### config.mk
export PLATFORM = asap7
export DESIGN_NAME = iqueue_tbp_flat
export DESIGN_NICKNAME = d
export VERILOG_FILES = /design/src/rtl/iqueue_tbp_pkg.sv /design/src/rtl/iqueue_tbp_if.sv /design/src/rtl/iq_mem.sv /design/src/rtl/iqueue_tbp.sv /design/src/flat_wrapper.sv
export SDC_FILE = /design/constraint.sdc
export NUM_CORES = 1
export LEC_CHECK = 0
export BUFFER_PORTS_ARGS = -buffer_cell BUFx2_ASAP7_75t_R
export CORE_MARGIN = 2
export CORE_UTILIZATION = 58
export CORNER = TC
export CTS_CLUSTER_SIZE = 40
export DETAILED_ROUTE_END_ITERATION = 8
export HOLD_SLACK_MARGIN = 5.0
export PLACE_DENSITY = 0.8
export SETUP_SLACK_MARGIN = 30.0
export SLEW_MARGIN = 0
export SYNTH_ARGS = -nofsm -noshare
export SYNTH_HDL_FRONTEND = slang
export SYNTH_SLANG_ARGS = --single-unit
### constraint.sdc
# times in ps, capacitances in fF
create_clock -name clk -period 520 [get_ports clk]
set_input_delay 52 -clock clk [delete_from_list [all_inputs] [get_ports clk]]
set_output_delay 52 -clock clk [all_outputs]
set_load 1 [all_outputs]
### src/rtl/iqueue_tbp_pkg.sv
// Shared datapath types for the instruction queue.
package iqueue_tbp_pkg;

    localparam int unsigned IQ_WORD_W = 32;
    localparam int unsigned IQ_DEPTH  = 4;

    typedef logic [IQ_WORD_W-1:0] word_t;

    typedef enum logic {
        RUN    = 1'b0,
        FILTER = 1'b1
    } iq_state_t;

endpackage

### src/rtl/iqueue_tbp_if.sv
// Fetch-side, decode-side and redirect signals of the instruction queue.
interface iqueue_tbp_if
    import iqueue_tbp_pkg::*;
#(
    parameter int unsigned DEPTH  = IQ_DEPTH,
    parameter int unsigned WORD_W = IQ_WORD_W
);

    localparam int unsigned CNT_W = $clog2(DEPTH) + 1;

    logic              f_valid;
    logic [WORD_W-1:0] f_instr;
    logic [WORD_W-1:0] f_pc;
    logic              f_ready;
    logic              d_valid;
    logic [WORD_W-1:0] d_instr;
    logic [WORD_W-1:0] d_pc;
    logic              d_ready;
    logic              flush;
    logic [WORD_W-1:0] flush_pc;
    logic [CNT_W-1:0]  count;

    // Fetch/decode/redirect side.
    modport master (
        output f_valid, f_instr, f_pc, d_ready, flush, flush_pc,
        input  f_ready, d_valid, d_instr, d_pc, count
    );

    // Queue side.
    modport slave (
        input  f_valid, f_instr, f_pc, d_ready, flush, flush_pc,
        output f_ready, d_valid, d_instr, d_pc, count
    );

endinterface

### src/rtl/iq_mem.sv
// Entry storage: register array with one write port and one async read port.
module iq_mem #(
    parameter int unsigned DEPTH  = 4,
    parameter int unsigned DATA_W = 64
) (
    input  logic                     clk,
    input  logic                     we,
    input  logic [$clog2(DEPTH)-1:0] waddr,
    input  logic [DATA_W-1:0]        wdata,
    input  logic [$clog2(DEPTH)-1:0] raddr,
    output logic [DATA_W-1:0]        rdata
);

    logic [DATA_W-1:0] mem [DEPTH];

    // Write port; contents need no reset since occupancy is tracked elsewhere.
    always_ff @(posedge clk) begin
        if (we) begin
            mem[waddr] <= wdata;
        end
    end

    assign rdata = mem[raddr];

endmodule

### src/rtl/iqueue_tbp.sv
// Instruction queue between fetch and decode with flush-and-filter redirect.
module iqueue_tbp
    import iqueue_tbp_pkg::*;
#(
    parameter int unsigned DEPTH  = IQ_DEPTH,
    parameter int unsigned WORD_W = IQ_WORD_W
) (
    input logic          clk,
    input logic          rst,
    iqueue_tbp_if.slave  q
);

    localparam int unsigned PTR_W = $clog2(DEPTH);
    localparam int unsigned CNT_W = PTR_W + 1;

    iq_state_t         state, state_nx;
    logic [PTR_W-1:0]  wr_ptr, wr_ptr_nx;
    logic [PTR_W-1:0]  rd_ptr, rd_ptr_nx;
    logic [CNT_W-1:0]  count_r, count_nx;
    logic [WORD_W-1:0] target, target_nx;
    logic              push;
    logic              pop;
    logic              ready;
    logic              valid;
    logic [2*WORD_W-1:0] rd_data;

    // State register, pointers, occupancy and redirect target.
    always_ff @(posedge clk) begin
        if (rst) begin
            state   <= RUN;
            wr_ptr  <= '0;
            rd_ptr  <= '0;
            count_r <= '0;
            target  <= '0;
        end else begin
            state   <= state_nx;
            wr_ptr  <= wr_ptr_nx;
            rd_ptr  <= rd_ptr_nx;
            count_r <= count_nx;
            target  <= target_nx;
        end
    end

    // Handshakes, next state and pointer updates; flush overrides everything.
    always_comb begin
        state_nx  = state;
        wr_ptr_nx = wr_ptr;
        rd_ptr_nx = rd_ptr;
        count_nx  = count_r;
        target_nx = target;
        push      = 1'b0;
        pop       = 1'b0;
        ready     = 1'b0;
        valid     = 1'b0;

        case (state)
            RUN: begin
                ready = (count_r < CNT_W'(DEPTH));
                valid = (count_r != '0) && !q.flush;
                push  = q.f_valid && ready;
                pop   = valid && q.d_ready;
            end
            FILTER: begin
                // Drop wrong-path beats until the redirect target arrives.
                ready = 1'b1;
                push  = q.f_valid && (q.f_pc == target);
                if (push) begin
                    state_nx = RUN;
                end
            end
            default: begin
                state_nx = RUN;
            end
        endcase

        if (push) begin
            wr_ptr_nx = wr_ptr + PTR_W'(1);
        end
        if (pop) begin
            rd_ptr_nx = rd_ptr + PTR_W'(1);
        end
        count_nx = count_r + CNT_W'(push) - CNT_W'(pop);

        if (q.flush) begin
            push      = 1'b0;
            pop       = 1'b0;
            state_nx  = FILTER;
            target_nx = q.flush_pc;
            wr_ptr_nx = '0;
            rd_ptr_nx = '0;
            count_nx  = '0;
        end
    end

    iq_mem #(
        .DEPTH  (DEPTH),
        .DATA_W (2 * WORD_W)
    ) u_mem (
        .clk   (clk),
        .we    (push),
        .waddr (wr_ptr),
        .wdata ({q.f_instr, q.f_pc}),
        .raddr (rd_ptr),
        .rdata (rd_data)
    );

    assign q.f_ready = ready;
    assign q.d_valid = valid;
    assign q.d_instr = rd_data[2*WORD_W-1:WORD_W];
    assign q.d_pc    = rd_data[WORD_W-1:0];
    assign q.count   = count_r;

endmodule

### src/flat_wrapper.sv
// flat-port wrapper written by rule: the top's interface ports become plain ports
module iqueue_tbp_flat import iqueue_tbp_pkg::*;
#(
    parameter int unsigned DEPTH  = IQ_DEPTH,
    parameter int unsigned WORD_W = IQ_WORD_W
)
  (clk, rst, q_f_valid, q_f_instr, q_f_pc, q_d_ready, q_flush, q_flush_pc, q_f_ready, q_d_valid, q_d_instr, q_d_pc, q_count);
  iqueue_tbp_if #(.DEPTH(DEPTH), .WORD_W(WORD_W)) q_i ();
  input logic clk;
  input logic rst;
  input wire logic [$bits(q_i.f_valid)-1:0] q_f_valid;
  input wire logic [$bits(q_i.f_instr)-1:0] q_f_instr;
  input wire logic [$bits(q_i.f_pc)-1:0] q_f_pc;
  input wire logic [$bits(q_i.d_ready)-1:0] q_d_ready;
  input wire logic [$bits(q_i.flush)-1:0] q_flush;
  input wire logic [$bits(q_i.flush_pc)-1:0] q_flush_pc;
  output wire logic [$bits(q_i.f_ready)-1:0] q_f_ready;
  output wire logic [$bits(q_i.d_valid)-1:0] q_d_valid;
  output wire logic [$bits(q_i.d_instr)-1:0] q_d_instr;
  output wire logic [$bits(q_i.d_pc)-1:0] q_d_pc;
  output wire logic [$bits(q_i.count)-1:0] q_count;
  assign q_i.f_valid = q_f_valid;
  assign q_i.f_instr = q_f_instr;
  assign q_i.f_pc = q_f_pc;
  assign q_i.d_ready = q_d_ready;
  assign q_i.flush = q_flush;
  assign q_i.flush_pc = q_flush_pc;
  assign q_f_ready = q_i.f_ready;
  assign q_d_valid = q_i.d_valid;
  assign q_d_instr = q_i.d_instr;
  assign q_d_pc = q_i.d_pc;
  assign q_count = q_i.count;
  iqueue_tbp #(.DEPTH(DEPTH), .WORD_W(WORD_W)) u_core (.clk(clk), .rst(rst), .q(q_i));
endmodule
### asap7_excerpts/config.mk
# From asap7/config.mk (excerpt)
# A value set with ?= is a default, which the design's own settings replace.
export DONT_USE_CELLS          = *x1p*_ASAP7* *xp*_ASAP7*
export DONT_USE_CELLS          += SDF* ICG*
export MIN_ROUTING_LAYER       ?= M2
export MIN_CLK_ROUTING_LAYER   ?= M4
export MAX_ROUTING_LAYER       ?= M7
### asap7_excerpts/tech.lef
# From asap7/lef/asap7_tech_1x_201209.lef (excerpt)
LAYER M1
  TYPE ROUTING ;
  DIRECTION VERTICAL ;
  PITCH 0.036 ;
  WIDTH 0.018 ;
END M1
LAYER M2
  TYPE ROUTING ;
  DIRECTION HORIZONTAL ;
  WIDTH 0.018 ;
  PITCH 0.045 0.036 ;
END M2
LAYER M3
  TYPE ROUTING ;
  DIRECTION VERTICAL ;
  PITCH 0.036 ;
  WIDTH 0.018 ;
END M3
LAYER M4
  TYPE ROUTING ;
  DIRECTION HORIZONTAL ;
  PITCH 0.048 ;
  WIDTH 0.024 ;
END M4
LAYER M5
  TYPE ROUTING ;
  DIRECTION VERTICAL ;
  PITCH 0.048 ;
  WIDTH 0.024 ;
END M5
LAYER M6
  TYPE ROUTING ;
  DIRECTION HORIZONTAL ;
  PITCH 0.064 ;
  WIDTH 0.032 ;
END M6
LAYER M7
  TYPE ROUTING ;
  DIRECTION VERTICAL ;
  PITCH 0.064 ;
  WIDTH 0.032 ;
  TYPE ROUTING ;
  DIRECTION VERTICAL ;
END M7
# From asap7/lef/asap7sc7p5t_28_R_1x_220121a.lef (excerpt)
SITE asap7sc7p5t
  CLASS CORE ;
  SIZE 0.054 BY 0.270 ;
END asap7sc7p5t
### asap7_excerpts/setRC.tcl
# From asap7/setRC.tcl (excerpt)
# kohm/um and fF/um, for estimates until the routed wires are extracted.
set_layer_rc -layer M2 -resistance 4.62311E-02 -capacitance 1.84542E-01
set_layer_rc -layer M3 -resistance 3.63251E-02 -capacitance 1.53955E-01
set_layer_rc -layer M4 -resistance 2.03083E-02 -capacitance 1.89434E-01
set_layer_rc -layer M5 -resistance 1.93005E-02 -capacitance 1.71593E-01
set_layer_rc -layer M6 -resistance 1.18619E-02 -capacitance 1.76146E-01
set_layer_rc -layer M7 -resistance 1.25311E-02 -capacitance 1.47030E-01
set_wire_rc -signal -resistance 3.23151E-02 -capacitance 1.73323E-01
set_wire_rc -clock -resistance 5.13971E-02 -capacitance 1.44549E-01
### asap7_excerpts/cells.lib
/* An excerpt, not the whole library; the values are those that the flow read. Cells: for some kinds
   of gate, the type with the most total area after synthesis of run 1. Some cells of the worst
   setup path after layout of run 1 are included. Some of that path's arcs have their delay table,
   with only the index points near the path's slews and loads. Of an arc's conditions, only those
   that set its delay on the path are kept. Units and nominal conditions, the same in each file, are
   given once. Everything else is left out. */
/* asap7/lib/NLDM/asap7sc7p5t_AO_RVT_TT_nldm_211120.lib.gz */
library (asap7sc7p5t_AO_RVT_TT_nldm_211120) {
  delay_model : table_lookup;
  capacitive_load_unit (1,ff);
  leakage_power_unit : "1pW";
  time_unit : "1ps";
  voltage_unit : "1V";
  input_threshold_pct_fall : 50;
  input_threshold_pct_rise : 50;
  nom_temperature : 25;
  nom_voltage : 0.7;
  output_threshold_pct_fall : 50;
  output_threshold_pct_rise : 50;
  slew_lower_threshold_pct_fall : 10;
  slew_lower_threshold_pct_rise : 10;
  slew_upper_threshold_pct_fall : 90;
  slew_upper_threshold_pct_rise : 90;
  operating_conditions (PVT_0P7V_25C) {
    process : 1;
    temperature : 25;
    voltage : 0.7;
  }
  lu_table_template (delay_template_7x7_x1) {
    variable_1 : input_net_transition;
    variable_2 : total_output_net_capacitance;
  }
  cell (AO21x1_ASAP7_75t_R) {
    area : 0.08748;
    leakage_power () {
      value : 121.333;
    }
    pin (Y) {
      direction : output;
      function : "(A1 * A2) + (B)";
      max_capacitance : 46.08;
    }
    pin (A1) {
      direction : input;
      capacitance : 0.556025;
      rise_capacitance : 0.556025;
      fall_capacitance : 0.547479;
    }
    pin (A2) {
      direction : input;
      capacitance : 0.57002;
      rise_capacitance : 0.57002;
      fall_capacitance : 0.56961;
    }
    pin (B) {
      direction : input;
      capacitance : 0.570737;
      rise_capacitance : 0.56451;
      fall_capacitance : 0.570737;
    }
  }
  cell (AO21x2_ASAP7_75t_R) {
    area : 0.10206;
    pin (Y) {
      direction : output;
      function : "(A1 * A2) + (B)";
      max_capacitance : 92.16;
      timing () {
        related_pin : "B";
        timing_sense : positive_unate;
        timing_type : combinational;
        when : "(!A1 * A2)";
        cell_rise (delay_template_7x7_x1) {
          index_1 ("20, 40, 80");
          index_2 ("1.44, 2.88");
          values ( \
            "20.6927, 23.9607", \
            "25.7721, 29.0122", \
            "32.6044, 36.0854" \
          );
        }
      }
    }
    pin (A1) {
      direction : input;
      capacitance : 0.556339;
      rise_capacitance : 0.556339;
      fall_capacitance : 0.548766;
    }
    pin (A2) {
      direction : input;
      capacitance : 0.5718;
      rise_capacitance : 0.5718;
      fall_capacitance : 0.571398;
    }
    pin (B) {
      direction : input;
      capacitance : 0.572446;
      rise_capacitance : 0.565206;
      fall_capacitance : 0.572446;
    }
  }
}
/* asap7/lib/NLDM/asap7sc7p5t_INVBUF_RVT_TT_nldm_220122.lib.gz */
library (asap7sc7p5t_INVBUF_RVT_TT_nldm_211120) {
  lu_table_template (delay_template_7x7_x1) {
    variable_1 : input_net_transition;
    variable_2 : total_output_net_capacitance;
  }
  cell (BUFx24_ASAP7_75t_R) {
    area : 0.4374;
    pin (Y) {
      direction : output;
      function : "A";
      max_capacitance : 1474.56;
      timing () {
        related_pin : "A";
        timing_sense : positive_unate;
        timing_type : combinational;
        cell_rise (delay_template_7x7_x1) {
          index_1 ("80, 160");
          index_2 ("92.16, 184.32, 368.64");
          values ( \
            "62.8404, 82.0811, 120.127", \
            "76.4984, 95.9579, 134.106" \
          );
        }
      }
    }
    pin (A) {
      direction : input;
      capacitance : 2.35026;
      rise_capacitance : 2.34978;
      fall_capacitance : 2.35026;
    }
  }
}
/* asap7/lib/NLDM/asap7sc7p5t_SEQ_RVT_TT_nldm_220123.lib */
library (asap7sc7p5t_SEQ_RVT_TT_nldm_220123) {
  lu_table_template (delay_template_7x7) {
    variable_1 : input_net_transition;
    variable_2 : total_output_net_capacitance;
  }
  cell (DFFHQNx1_ASAP7_75t_R) {
    area : 0.2916;
    leakage_power () {
      value : 229.737;
    }
    pin (QN) {
      direction : output;
      function : "IQN";
      max_capacitance : 46.08;
      timing () {
        related_pin : "CLK";
        timing_sense : non_unate;
        timing_type : rising_edge;
        cell_rise (delay_template_7x7) {
          index_1 ("10, 20");
          index_2 ("1.44, 2.88, 5.76, 11.52");
          values ( \
            "53.4897, 61.4278, 74.7336, 98.3684", \
            "56.7494, 64.6866, 77.9935, 101.628" \
          );
        }
      }
    }
    pin (CLK) {
      direction : input;
      capacitance : 0.474736;
      rise_capacitance : 0.474467;
      fall_capacitance : 0.474736;
    }
    pin (D) {
      direction : input;
      capacitance : 0.558822;
      rise_capacitance : 0.558822;
      fall_capacitance : 0.555706;
    }
    ff (IQN,IQNN) {
      clocked_on : "CLK";
      next_state : "!D";
    }
  }
}
/* asap7/lib/NLDM/asap7sc7p5t_SIMPLE_RVT_TT_nldm_211120.lib.gz */
library (asap7sc7p5t_SIMPLE_RVT_TT_nldm_211120) {
  lu_table_template (delay_template_7x7_x1) {
    variable_1 : input_net_transition;
    variable_2 : total_output_net_capacitance;
  }
  cell (AND3x1_ASAP7_75t_R) {
    area : 0.08748;
    leakage_power () {
      value : 100.76;
    }
    pin (Y) {
      direction : output;
      function : "(A * B * C)";
      max_capacitance : 46.08;
    }
    pin (A) {
      direction : input;
      capacitance : 0.589755;
      rise_capacitance : 0.589102;
      fall_capacitance : 0.589755;
    }
    pin (B) {
      direction : input;
      capacitance : 0.553015;
      rise_capacitance : 0.553015;
      fall_capacitance : 0.541101;
    }
    pin (C) {
      direction : input;
      capacitance : 0.55229;
      rise_capacitance : 0.55229;
      fall_capacitance : 0.539277;
    }
  }
  cell (AND4x1_ASAP7_75t_R) {
    area : 0.10206;
    pin (Y) {
      direction : output;
      function : "(A * B * C * D)";
      max_capacitance : 46.08;
      timing () {
        related_pin : "D";
        timing_sense : positive_unate;
        timing_type : combinational;
        cell_rise (delay_template_7x7_x1) {
          index_1 ("10, 20, 40");
          index_2 ("1.44, 2.88");
          values ( \
            "34.6569, 41.6379", \
            "36.2086, 43.1849", \
            "38.8643, 45.865" \
          );
        }
      }
    }
    pin (A) {
      direction : input;
      capacitance : 0.59462;
      rise_capacitance : 0.593463;
      fall_capacitance : 0.59462;
    }
    pin (B) {
      direction : input;
      capacitance : 0.552521;
      rise_capacitance : 0.552521;
      fall_capacitance : 0.541169;
    }
    pin (C) {
      direction : input;
      capacitance : 0.549304;
      rise_capacitance : 0.549304;
      fall_capacitance : 0.53609;
    }
    pin (D) {
      direction : input;
      capacitance : 0.567779;
      rise_capacitance : 0.567779;
      fall_capacitance : 0.554802;
    }
  }
}
=== Word-level counts from Yosys, hierarchy flattened ===
Memory sizes are Yosys's and may differ from the RTL's. A register that Yosys moved wholly into a read port is not among the register bits.
Cells that the tools add are included.

* Add/subtract/negate cells: 4
* Magnitude comparators: 1
* Eq/ne operators: 1
* Muxes and demuxes: 12
* Bitwise operators: 1
* Reduce and logical (&&, ||, !) cells: 7

{| class="wikitable"
|+ Operators by type and width
! kind !! count
|-
| $eq 32x32->1 || 1
|-
| $mux 1 || 8
|-
| $add 2x1->2 const B || 2
|-
| $logic_and 1x1->1 || 4
|-
| $mux 2 || 2
|-
| $pmux 1 s2 || 2
|-
| $add 3x1->3 || 1
|-
| $lt 3x3->1 const B || 1
|-
| $reduce_bool 3->1 || 1
|-
| $sub 3x1->3 || 1
|-
| $reduce_or 2->1 || 1
|-
| $logic_not 1->1 || 1
|-
| $not 1->1 || 1
|}

* Bits in registers: 40
* Memory bits (writable): 256
* Input port bits: 101
* Output and inout bits: 69
* Logic and storage cells: 32
* Memories: 1

{| class="wikitable"
|+ Memory list
! name !! words !! bits a word !! read ports !! clocked after memory_dff !! write ports !! line !! source
|-
| u_core.u_mem.mem || 4 || 64 || 1 || 1 || 1 || iq_mem.sv:14 || <nowiki>logic [DATA_W-1:0] mem [DEPTH];</nowiki>
|}

=== Depth between registers and ports, before layout ===
Gate-level depths: netlist of run 1.

* Word-level depth: 6
* Mapped depth: 12
* Gate-level depth less buffers: 9

=== By module ===
Synthesis of run 1 repeated with hierarchy kept, for this count alone.

* Cell total of the unflattened synthesis: 1629
* Area total of the unflattened synthesis: 207.109 µm²

{| class="wikitable"
|+ Modules (own cells, without submodules)
! module !! times used !! cells an instance !! area an instance (µm²) !! seq. area each (µm²)
|-
| iq_mem || 1 || 1421 || 176.622 || 74.650
|-
| iqueue_tbp || 1 || 208 || 30.487 || 11.664
|}

=== Least setup slack after synthesis of run 1 ===
OpenSTA, ideal clock, no wires.

* Path kind: register to register
* Start: register u_core.target[14]
* End: register u_core.count_r[2], in the netlist u_core.q.count[2]
* Setup time: 18.0 ps
* Arrival: 370.6 ps
* Required time: 502.0 ps
* Path slack: 131.4 ps
* Stages on the path, launching flop included: 13
* Buffers on the path: 3
* Period minus slack after synthesis: 388.6 ps
* Cells stage by stage: DFFHQNx1 -> XOR2x1 -> AND4x1 -> AND4x1 -> AO21x1 -> BUFx6f -> BUFx12f -> BUFx3 -> AND3x1 -> FAx1 -> XNOR2x2 -> XNOR2x2 -> AND2x2

* Word-level cells in the longest chain between the ends: 5

{| class="wikitable"
|+ Ends and longest elaborated chain
! what !! line !! source
|-
| from (decl) || iqueue_tbp.sv:20 || <nowiki>logic [WORD_W-1:0] target, target_nx;</nowiki>
|-
| from (signal assigned) || iqueue_tbp.sv:40 || <nowiki>target <= target_nx;</nowiki>
|-
| $eq 32x32->1 || iqueue_tbp.sv:66 || <nowiki>push = q.f_valid && (q.f_pc == target);</nowiki>
|-
| $logic_and 1x1->1 || iqueue_tbp.sv:66 ||
|-
| $pmux 1 s2 || iqueue_tbp.sv:56 || <nowiki>case (state)</nowiki>
|-
| $add 3x1->3 || iqueue_tbp.sv:82 || <nowiki>count_nx = count_r + CNT_W'(push) - CNT_W'(pop);</nowiki>
|-
| $sub 3x1->3 || iqueue_tbp.sv:82 ||
|-
| to (signal assigned) || iqueue_tbp.sv:39 || <nowiki>count_r <= count_nx;</nowiki>
|-
| to (decl) || iqueue_tbp.sv:19 || <nowiki>logic [CNT_W-1:0] count_r, count_nx;</nowiki>
|}

No other way between the ends.
A chain may end at the register's enable or synchronous reset.

=== Worst setup path after layout of run 1 ===
* Start: register u_core.target[16]
* End: memory u_core.u_mem.mem[0][55]

* Word-level cells in the longest chain between the ends: 6

{| class="wikitable"
|+ Ends and longest elaborated chain
! what !! line !! source
|-
| $eq 32x32->1 || iqueue_tbp.sv:66 ||
|-
| $logic_and 1x1->1 || iqueue_tbp.sv:66 ||
|-
| $pmux 1 s2 || iqueue_tbp.sv:56 ||
|-
| $mux 1 || iqueue_tbp.sv:84 || <nowiki>if (q.flush) begin</nowiki>
|-
| $mux 1 || iq_mem.sv:18 || <nowiki>if (we) begin</nowiki>
|-
| $mux 1 (not written as such) || iq_mem.sv:19 || <nowiki>mem[waddr] <= wdata;</nowiki>
|-
| to (decl) || iq_mem.sv:14 ||
|}

No other way between the ends.

=== Cells and area after synthesis of run 1, for the excerpt's cell types ===
{| class="wikitable"
|+ Instances and area
! cell !! count !! total area (µm²)
|-
| DFFHQNx1 || 298 || 86.897
|-
| AO21x1 || 316 || 27.644
|-
| AND3x1 || 266 || 23.270
|-
| AO21x2 || 71 || 7.246
|-
| AND4x1 || 12 || 1.225
|-
| types not in the excerpt (22) || 720 || 57.066
|-
| all cells || 1683 || 203.347
|}

=== Worst setup path after layout of run 1, arc by arc ===
Extracted parasitics: loads include the wires, and delays are computed at the effective capacitance, not at the whole load.

* Path kind: register to register
* Clock arrival at the launching flip-flop: 91.7 ps

{| class="wikitable"
|+ Arcs
! cell !! pins !! edge in and out !! input wire delay (ps) !! slew at the input (ps) !! load capacitance (fF) !! arc delay (ps)
|-
| DFFHQNx1 || CLK -> QN || rise -> rise || 0.0 || 15.1 || 3.50 || 65.9
|-
| XOR2x1 || A -> Y || rise -> rise || 0.2 || 43.1 || 0.79 || 27.5
|-
| AND4x1 || D -> Y || rise -> rise || 0.1 || 19.5 || 1.57 || 36.7
|-
| AND4x1 || D -> Y || rise -> rise || 0.4 || 22.1 || 2.34 || 40.6
|-
| AO21x2 || A1 -> Y || rise -> rise || 0.5 || 29.0 || 24.01 || 69.0
|-
| BUFx24 || A -> Y || rise -> rise || 2.8 || 118.0 || 175.18 || 59.3
|-
| AND3x1 || B -> Y || rise -> rise || 203.3 || 638.2 || 0.67 || 77.0
|-
| AO21x2 || B -> Y || rise -> rise || 0.1 || 23.7 || 0.79 || 20.1
|}

* Arrival: 695.4 ps
* Required time: 597.8 ps
* Path slack: -97.5 ps

==> results of run 1 <==
power breakdown:
part           switching [mW]  total, mW  internal (mW)
clock network           0.236      0.524          0.287
registers              0.0451      0.860          0.815
logic                   0.148      0.337          0.189
worst max-delay path, cell delays in order, from the launching register on:
cell	delay, ps
DFFHQNx1	66
XOR2x1	28
AND4x1	37
AND4x1	41
AO21x2	69
BUFx24	59
AND3x1	77
AO21x2	20
cells by family after synthesis:
logic type,after synthesis,share of synthesized area [%]
XOR/XNOR,36,3.07
flip-flops,298,42.7
adder cells (fa/ha/maj),1,0.100
buffers and inverters,402,11.2
AO/OA/AOI/OAI,488,22.9
AND/OR/NAND/NOR,458,19.9
synth_stat cells:
cell type / count / area [um2]
AO21x1: 316 / 27.6
DFFHQNx1: 298 / 86.9
INVx1: 267 / 11.7
AND3x1: 266 / 23.3
NAND2x1: 100 / 8.75
OA211x2: 96 / 11.2
BUFx2: 93 / 6.78
AO21x2: 71 / 7.25
NOR2x1: 66 / 5.77
XOR2x1: 32 / 5.60
BUFx3: 31 / 2.71
AND4x1: 12 / 1.22
BUFx6f: 9 / 1.31
NAND2x2: 4 / 0.583
AND2x2: 3 / 0.262
OR3x1: 3 / 0.262
XNOR2x2: 3 / 0.481
AOI21x1: 2 / 0.233
OAI21x1: 2 / 0.233
OR2x2: 2 / 0.175
AND2x4: 1 / 0.146
BUFx12f: 1 / 0.262
FAx1: 1 / 0.204
INVx2: 1 / 0.0583
OA21x2: 1 / 0.102
OR4x1: 1 / 0.102
XOR2x2: 1 / 0.160
worst paths after layout:
kind / start / end / slack [ps] / cells after the start
min: q_flush_pc[5] / u_core.target[5] / 10 / 3
max: u_core.target[16] / u_core.u_mem.mem[0][55] / -98 / 7
min reg2reg: u_core.u_mem.mem[3][40] / u_core.u_mem.mem[3][40] / 65 / 2
max reg2reg: u_core.target[16] / u_core.u_mem.mem[0][55] / -98 / 7
per-stage QoR:
| stage | setup TNS [ps] | util (%) |
|---|---|---|
| final | -7868 | 66.8 |
| after detailed placement | 0 | 61.7 |
| after floorplan | 0 | - |
| after CTS | 0 | 66.6 |
| after global routing | 0 | 66.8 |
| after global placement | 0 | 61.7 |
layout make-up:
class	instances	area [um2]	share of cell area [%]
multi-input combinational	983	93.7	41.0
sequential	298	86.9	38.1
inverter	268	11.8	5.15
tap	136	3.97	1.74
clock buffer	60	8.27	3.62
clock inverter	1	0.0729	0.0319
timing repair buffer	312	23.8	10.4
state kept, by name, indices dropped and copies added, names as in the netlist, named ones only:
| register | count |
|---|---|
| u_core.wr_ptr | 2 |
| u_core.u_mem.mem | 256 |
| u_core.target | 32 |
| u_core.q.count | 3 |
| u_core.state | 1 |
| u_core.rd_ptr | 2 |
repair_timing:
item	CTS	global route
hold buffers	112	11
gates resized for setup	0	0
endpoints found under the hold margin	289	11
metal layers:
metal / wire length, um / part of all wire [%] / vias up / GRT usage (%)
M2: 1610 / 34 / 8036 / 24.1
M7: 0 / 0 / - / 0
M3: 2320 / 49 / 1131 / 22.4
M5: 148 / 3.1 / 0 / 2.31
M4: 642 / 14 / 142 / 3.00
M1: - / - / 5927 / -
M6: 0 / 0 / 0 / 0
==> impl_metrics.py, run 1 <==
metrics = {
    "place": {
        "placed_cell_area_um2": 211,
        "pre_cts_slack_ps": 94.5,
        "place.gp.congestion": 0.537,
        "dp_hpwl_um": 2770,
        "io_buffers": 169,
        "placed_cells": 1874,
    },
    "synthesis": {
        "yosys_warnings": 1,
        "synth_fp_nets": 1785,
        "synthesis.instances": 1683,
        "synth_cell_type_count": 27,
        "synth.avg_cell_area_um2": 0.121,
        "seq_area_frac_synth_pct": 42.7,
        "syn_area_um2": 203,
        "ys_seq_elements": 298,
    },
    "sta": {
        "fin_ws_ps": -97.5,
        "hold_viol": 0,
        "hold_slack_ps": 9.92,
        "tightest_slew_ps": 638,
        "relSlewSlack_pct": -99.4,
        "drv_slew": 177,
        "rsz0062_at_grt": "false",
        "setup_violations": 149,
        "fin_crit_sh_pct": 119,
        "fmax_ghz": 1.62,
        "worst_clock_skew_ps": 7.58,
        "period_needed_ps": 618,
    },
    "finish": {
        "drive_gt1_share_pct": 29.2,
        "insertedDiodeCount": 0,
        "synthToLayoutAreaGrowth_pct": 12.4,
        "layout_commonest_cell": "AO21x1",
        "instances_no_fill": 2058,
        "final_area_um2": 228,
        "final_cell_mix": "AO21x1, BUFx2, DFFHQNx1",
        "fill_cells": 1757,
        "finalNetCount": 2001,
    },
    "grt": {
        "grt_use_total_pct": 10.7,
        "grt_pass1_wl_um": 7240,
        "grt_remaining_overflow": 0,
        "grt_max_degree": 247,
        "grt_pass1_vias": 13945,
    },
    "flow_run": {
        "max_cap_violations": 0,
    },
    "floorplan": {
        "dieArea_um2": 516,
        "die_y_um": 22.7,
        "die_w_um": 22.7,
        "start_util_pct": 59.5,
        "io_pins": 170,
        "fp.coreArea_um2": 342,
        "rows": 68,
    },
    "power_and_ir_drop": {
        "p_per_area_nw_per_um2": 7530,
        "leakagePower_nw": 208,
        "peakVddDrop_mv": 2.05,
        "power_mw": 1.72,
    },
    "worst_setup_path": {
        "cp-end-kind": "register",
        "worstPathRequired_ps": 598,
        "worstPathArrival_ps": 695,
        "crit_path_max_fanout": 246,
        "crit_type": "register to register",
        "startpoint_type": "register",
    },
    "drt": {
        "routed_wl_um": 4720,
        "drt-initial-drc-count": 453,
        "vias_per_cell": 7.40,
        "post-route-drc-count": 0,
        "drt-pass1-iter-count": 4,
        "post_drt_wl_per_cell_um": 2.29,
        "via_count": 15236,
        "drtAntennaViolNets": 0,
    },
    "clock_tree": {
        "clock_path_buffers": 3,
        "cts_max_level": 2,
        "cts_setup_buffers": 0,
        "cts_inserted_buffers": 36,
        "cts_tree": "done",
        "clockRootBuffer": "BUFx4",
        "cts_sinks": 298,
        "clock_latency_ps": 94,
        "path_clk_slew_ps": 15,
    },
    "status": {
        "violations": "max-slew violations, negative setup slack",
        "status": "finished, violations left",
    },
    "worst_hold_path": {
        "worst_hold_path_type": "input port to register",
    },
}
Note: power is estimated with default switching activity, not from simulation.
==> run 2, diff against run 1 <==
--- a/config.mk
+++ b/config.mk
@@ -5,14 +5,14 @@
 export SDC_FILE = /design/constraint.sdc
 export NUM_CORES = 1
 export LEC_CHECK = 0
-export BUFFER_PORTS_ARGS = -buffer_cell BUFx2_ASAP7_75t_R
 export CORE_MARGIN = 2
 export CORE_UTILIZATION = 58
 export CORNER = TC
 export CTS_CLUSTER_SIZE = 40
 export DETAILED_ROUTE_END_ITERATION = 8
+export DONT_BUFFER_PORTS = 1
 export HOLD_SLACK_MARGIN = 5.0
-export PLACE_DENSITY = 0.8
+export PLACE_DENSITY = 0.76
 export SETUP_SLACK_MARGIN = 30.0
 export SLEW_MARGIN = 0
 export SYNTH_ARGS = -nofsm -noshare
==> run 2 against run 1 <==
  * The flow now finishes without violations
  * Sequential power about the same
  * Global-route usage increased by 0.43 points
  * Design area decreased by 0.15%
  * First-iteration DRC count increased by 6.8%
  * Combinational power decreased by 9.8%
  * Die area unchanged
  * Setup slack improved by 150 ps
  * Clock power decreased by 3%
  * Count of clock-buffer cells in the layout decreased by 2
  * Cell count about the same
  * Wire length increased by 4.4%
  * Via count increased by 1.4%
  * Largest cell class unchanged
==> impl_metrics.py, run 2 (same netlist as run 1, synthesis figures left out) <==
metrics = {
    "clock_tree": {
        "clock_latency_ps": 94,
        "holdBufCountCts": 269,
        "path_clk_slew_ps": 15,
        "clockRootBuffer": "BUFx4",
        "cts_setup_buffers": 0,
        "clock_path_buffers": 3,
        "cts_inserted_buffers": 37,
        "cts_sinks": 298,
        "cts_resized": 0,
        "cts_max_level": 2,
        "cts_tree": "done",
    },
    "sta": {
        "hold_viol": 0,
        "fin_crit_sh_pct": 89.1,
        "period_needed_ps": 463,
        "worst_clock_skew_ps": 7.51,
        "fmax_ghz": 2.16,
        "setup_violations": 0,
        "rsz0062_at_grt": "false",
        "tightest_slew_ps": 295,
        "drv_slew": 0,
        "hold_slack_ps": 11.7,
        "setup_tns_ps": 0,
        "relSlewSlack_pct": 7.86,
    },
    "power_and_ir_drop": {
        "leakagePower_nw": 212,
        "p_per_area_nw_per_um2": 7320,
        "peakVddDrop_mv": 2.16,
    },
    "worst_setup_path": {
        "cp-end-kind": "output pin",
        "setup.worst_path.end": "q_d_pc[22]",
        "r2r-end": "u_core.u_mem.mem[3][41]",
        "worstPathArrival_ps": 411,
        "r2r_cells": 8,
        "crit_type": "register to output pin",
        "worstPathRequired_ps": 468,
        "rr_startpoint": "u_core.target[0]",
        "r2r_setup_slack_ps": 88,
        "startpoint_type": "register",
        "crit_path_max_fanout": 101,
    },
    "grt": {
        "grt_max_degree": 133,
        "grt_remaining_overflow": 0,
        "grt_use_total_pct": 11.1,
        "grt_pass1_wl_um": 7390,
        "grt_pass1_vias": 13913,
    },
    "drt": {
        "drtAntennaViolNets": 0,
        "vias_per_cell": 7.51,
        "drt-pass1-iter-count": 4,
        "post_drt_wl_per_cell_um": 2.40,
        "post-route-drc-count": 0,
        "routed_wl_um": 4930,
        "drt-initial-drc-count": 484,
        "via_count": 15453,
    },
    "finish": {
        "drive_gt1_share_pct": 29.2,
        "final_cell_mix": "AO21x1, BUFx2, DFFHQNx1",
        "synthToLayoutAreaGrowth_pct": 12.2,
        "layout_commonest_cell": "AO21x1",
        "largest_register_ffs": 256,
        "instances_no_fill": 2057,
        "largest-register": "u_core.u_mem.mem",
        "finalNetCount": 2003,
        "insertedDiodeCount": 0,
    },
    "floorplan": {
        "io_pins": 170,
        "dieArea_um2": 516,
        "rows": 68,
        "die_y_um": 22.7,
        "die_w_um": 22.7,
        "start_util_pct": 59.5,
        "fp.coreArea_um2": 342,
    },
    "status": {
        "status": "finished clean",
    },
    "place": {
        "placed_cells": 1704,
        "place.gp.congestion": 0.551,
        "io_buffers": 0,
        "dp_hpwl_um": 2700,
    },
    "worst_hold_path": {
        "worst_hold_path_type": "input port to register",
    },
    "flow_run": {
        "max_cap_violations": 0,
    },
}
[run 2: cell types whose count changed in the layout (fill, tap and decap cells not counted)]
cell / change
BUFx2: +5
INVx5: +1
BUFx4f: -5
BUFx10: -1
BUFx3: -1
BUFx6f: +1
INVx3: -1
[run 2: area by class of cell]
type | instances | area, um2
tap | 136 | 3.97
clock buffer | 58 | 7.77
fill | 1738 | 114
timing repair buffer | 313 | 23.9
inverter | 268 | 11.8
sequential | 298 | 86.9
clock inverter | 1 | 0.102
multi-input combinational | 983 | 93.7
[run 2: layer usage]
metal / share of wire (%) / track usage (%) / routed length, um
M3: 50 / 24.0 / 2440
M4: 12 / 3.30 / 595
M2: 35 / 24.2 / 1710
M5: 3.6 / 2.26 / 177
M7: 0 / 0 / 0
M6: 0 / 0 / 0
[run 2: how the worst min path moves through the flow]
stage / cells after the start / start / endpoint
after global routing: 3 / q_flush_pc[4] / u_core.target[4]
final: 4 / q_d_ready / register
after detailed placement: 1 / rst / u_core.state
after floorplan: 1 / rst / u_core.state
after global placement: 1 / rst / u_core.state
after CTS: 3 / q_flush_pc[8] / u_core.target[8]
[run 2: metrics by stage]
step / area [um2] / worst slack [ps] / utilization, % / power [mW]
finish: 228 / 56.8 / 66.7 / 1.67
global route: 228 / 48.5 / 66.7 / 1.71
CTS: 226 / 101 / 66.1 / 1.67
detailed placement: 198 / 116 / 58.0 / 1.14
global placement: 198 / 119 / 58.0 / 1.14
floorplan: 203 / 131 / - / 1.12
[run 2: where the power goes]
part | switching, mW | internal [mW] | total (mW)
Sequential | 0.0456 | 0.815 | 0.861
Combinational | 0.138 | 0.166 | 0.304
Clock | 0.236 | 0.270 | 0.506
Total | 0.420 | 1.25 | 1.67
[run 2: critical path, stage by stage (launching register included)]
cell and delay, ps:
DFFHQNx3 75, BUFx10 37, BUFx24 43, OA211x2 69, AO21x1 27
==> run 3, diff against run 2 <==
--- a/config.mk
+++ b/config.mk
@@ -5,6 +5,7 @@
 export SDC_FILE = /design/constraint.sdc
 export NUM_CORES = 1
 export LEC_CHECK = 0
+export ABC_AREA = 1
 export CORE_MARGIN = 2
 export CORE_UTILIZATION = 58
 export CORNER = TC
==> run 3 against run 2 <==
  * Setup slack lost 0.071 ps
  * Critical path depth increased by 8
  * Clock power up 16%
  * Clock skew is 1.0 ps higher
  * Design area is 28% higher
==> impl_metrics.py, run 3 <==
metrics = {
    "synthesis": {
        "ys_async_sr_fraction_pct": 0,
        "yosys-top-cells-count": "NAND2x1, DFFHQNx1, INVx1",
        "synth_fp_nets": 2166,
        "yosysTopAreaCell": "DFFHQNx1",
        "synthesis.instances": 2064,
        "synth_adder_area_share_pct": 0.0785,
        "synth_top_area_share_pct": 33.4,
        "synth_compound_area_share_pct": 22.0,
        "ys_seq_elements": 298,
        "ys.flop_type": "DFFHQNx1",
        "seq_area_frac_synth_pct": 33.4,
        "synth_cell_type_count": 27,
        "synth_comb_area_leader": "simple AND/OR/NAND/NOR gates",
        "synth-xor-area-share_pct": 2.28,
        "synth-simple-area-share_pct": 30.4,
        "synth.avg_cell_area_um2": 0.126,
        "yosysMostFrequentCell": "NAND2x1",
        "syn_area_um2": 260,
        "yosys_warnings": 1,
        "yosys-top-cells-area": "DFFHQNx1, NAND3x1, NAND2x1",
    },
    "sta": {
        "fmax_ghz": 2.16,
        "fin_crit_sh_pct": 89.1,
        "setup_violations": 0,
        "tightest_slew_ps": 284,
        "worst_clock_skew_ps": 8.53,
        "period_needed_ps": 463,
        "drv_slew": 0,
        "hold_viol": 0,
        "rsz0062_at_grt": "false",
        "fin_ws_ps": 56.8,
        "setup_tns_ps": 0,
        "relSlewSlack_pct": 11.1,
    },
    "status": {
        "status": "finished clean",
    },
    "power_and_ir_drop": {
        "p_comb_share_pct": 23.4,
        "peakVddDrop_mv": 3.64,
        "leakagePower_nw": 246,
        "p_sw_uw": 544,
        "p_per_area_nw_per_um2": 6470,
        "p_clk_share_pct": 31.0,
        "swShare_pct": 28.9,
        "internal_power_mw": 1.34,
        "seq_power_share_pct": 45.6,
    },
    "floorplan": {
        "start_util_pct": 59.2,
        "fp.coreArea_um2": 439,
        "io_pins": 170,
        "rows": 77,
        "dieArea_um2": 633,
        "die_y_um": 25.2,
        "die_w_um": 25.2,
    },
    "worst_setup_path": {
        "crit_type": "register to register",
        "cp-end-kind": "register",
        "r2r_cells": 12,
        "critPathMaxStageDelay_ps": 60,
        "r2r-end": "u_core.u_mem.mem[3][49]",
        "worstPathRequired_ps": 614,
        "setup.worst_path.end": "u_core.u_mem.mem[3][49]",
        "worstPathArrival_ps": 557,
        "rr_startpoint": "u_core.target[31]",
        "critPathTopFamily": "simple AND/OR/NAND/NOR gates",
        "worst_path_max_delay_cell": "DFFHQNx1",
        "path_cells": "XOR2x2 -> NAND2x1 -> NOR2x1 -> NAND2x1 -> NOR2x1 -> AOI21x1 -> NOR3x1 -> BUFx6f -> NAND3x1 -> BUFx2 -> NAND2x1 -> BUFx2",
        "crit_path_max_fanout": 52,
        "startpoint_type": "register",
        "cp_num_buf_inv": 3,
        "cp_num_cells": 12,
        "r2r_setup_slack_ps": 57,
        "worst_path_most_repeated_cell": "NAND2x1",
        "cp-startpoint": "u_core.target[31]",
    },
    "clock_tree": {
        "cts_max_level": 2,
        "path_clk_slew_ps": 15,
        "cts_sinks": 298,
        "clock_latency_ps": 102,
        "clockRootBuffer": "BUFx4",
        "clock_path_buffers": 3,
        "cts_inserted_buffers": 39,
        "cts_resized": 0,
        "cts_tree": "done",
    },
    "drt": {
        "wl_m4_um": 820,
        "drt-pass1-iter-count": 4,
        "via_count": 18593,
        "dr_wl_m3_um": 2880,
        "drt-m2-wl_um": 2120,
        "routed_wl_um": 5970,
        "post_drt_wl_per_cell_um": 2.36,
        "vias_per_cell": 7.35,
        "post-route-drc-count": 0,
        "drtAntennaViolNets": 0,
        "drt-initial-drc-count": 306,
    },
    "flow_run": {
        "max_cap_violations": 0,
    },
    "place": {
        "placed_cell_area_um2": 251,
        "place.gp.congestion": 0.550,
        "pre_cts_slack_ps": 121,
        "io_buffers": 0,
        "dp_hpwl_um": 3350,
    },
    "worst_hold_path": {
        "worst_hold_path_type": "input port to register",
    },
    "finish": {
        "regArea_um2": 86.9,
        "multi_input_area_um2": 142,
        "layout_commonest_cell": "BUFx2",
        "largest_register_ffs": 256,
        "fill_cells": 2134,
        "drive_gt1_share_pct": 26.5,
        "final_cell_mix": "BUFx2, NAND2x1, DFFHQNx1",
        "synthToLayoutAreaGrowth_pct": 12.3,
        "finalNetCount": 2449,
        "final_area_um2": 292,
        "insertedDiodeCount": 0,
        "largest-register": "u_core.u_mem.mem",
    },
    "grt": {
        "grt_pass1_vias": 17286,
        "grt_pass1_wl_um": 9230,
        "grt_use_total_pct": 11.1,
        "grt_remaining_overflow": 0,
        "grt_max_degree": 130,
    },
}
==> run 3: cell types whose count changed after synthesis, moves of 34 or more <==
cell and change:
OAI21x1 +255, AO21x1 -59, OA211x2 -64, XOR2x2 +34, NAND2x1 +279, BUFx2 +37, AND3x1 -260, NOR2x1 -46
AO21x2 -71, NAND3x1 +256
==> run 3: layout make-up <==
cell class	count	area share [%]
clock buffer	68	3.26
inverter	274	4.17
multi-input combinational	1268	48.7
tap	154	1.54
sequential	298	29.8
timing repair buffer	466	12.5
==> run 3: timing repair <==
item                      in CTS  in global routing
setup buffers                  0                  0
hold buffers                 419                 16
hold endpoints to repair     298                 16
==> run 3: worst reg2reg max path, stage delays in order, from the launching register on <==
cell and delay, ps:
DFFHQNx1 60, XOR2x2 35, NAND2x1 18, NOR2x1 15, NAND2x1 17, NOR2x1 18
AOI21x1 42, NOR3x1 42, BUFx6f 47, NAND3x1 105, BUFx2 30, NAND2x1 8
BUFx2 20
==> run 3: per-stage QoR <==
stage	util (%)	total power [mW]	std cells	hold slack [ps]
after floorplan	-	1.24	2064	46.7
after CTS	66.2	1.89	2512	-4.41
final	66.5	1.89	2528	13.2
after detailed placement	57.1	1.25	2025	47.6
after global routing	66.5	1.94	2528	8.01
after global placement	57.1	1.25	2025	47.4
==> run 3: how the worst min path moves through the flow <==
stage          cells past startpoint            from                end
2_1_floorplan                      1             rst       u_core.state
3_3_place_gp                       1             rst       u_core.state
3_5_place_dp                       1             rst       u_core.state
4_1_cts                            3   q_flush_pc[9]   u_core.target[9]
5_1_grt                            4  q_flush_pc[22]  u_core.target[22]
6_report                           4         q_flush   u_core.wr_ptr[0]
==> run 3: logic make-up (layout without fill, tap and decap cells) <==
| family | Yosys count | in the layout |
|---|---|---|
| AOI/OAI and AO/OA | 554 | 554 |
| DFF | 298 | 298 |
| xor gates and xnor gates | 37 | 37 |
| adders and majority gates | 1 | 1 |
| and+or+nand+nor | 676 | 676 |
| buffers and inverters | 498 | 808 |
==> run 3: power by group through the flow <==
stage	Clock [mW]	Combinational [mW]	Sequential [mW]
after floorplan	0	0.363	0.876
after global placement	0	0.366	0.880
after detailed placement	0	0.371	0.881
after CTS	0.585	0.441	0.860
after global routing	0.609	0.467	0.864
final	0.585	0.442	0.860
==> run 3: metal layers <==
metal  part of all wire [%]  global-route usage, %  vias up
M7                        0                      0        -
M6                        0                      0        0
M5                      2.5                   2.02        0
M4                       14                   4.19      165
M3                       48                   22.5     1223
M2                       35                   25.2    10070
M1                        -                      -     7135
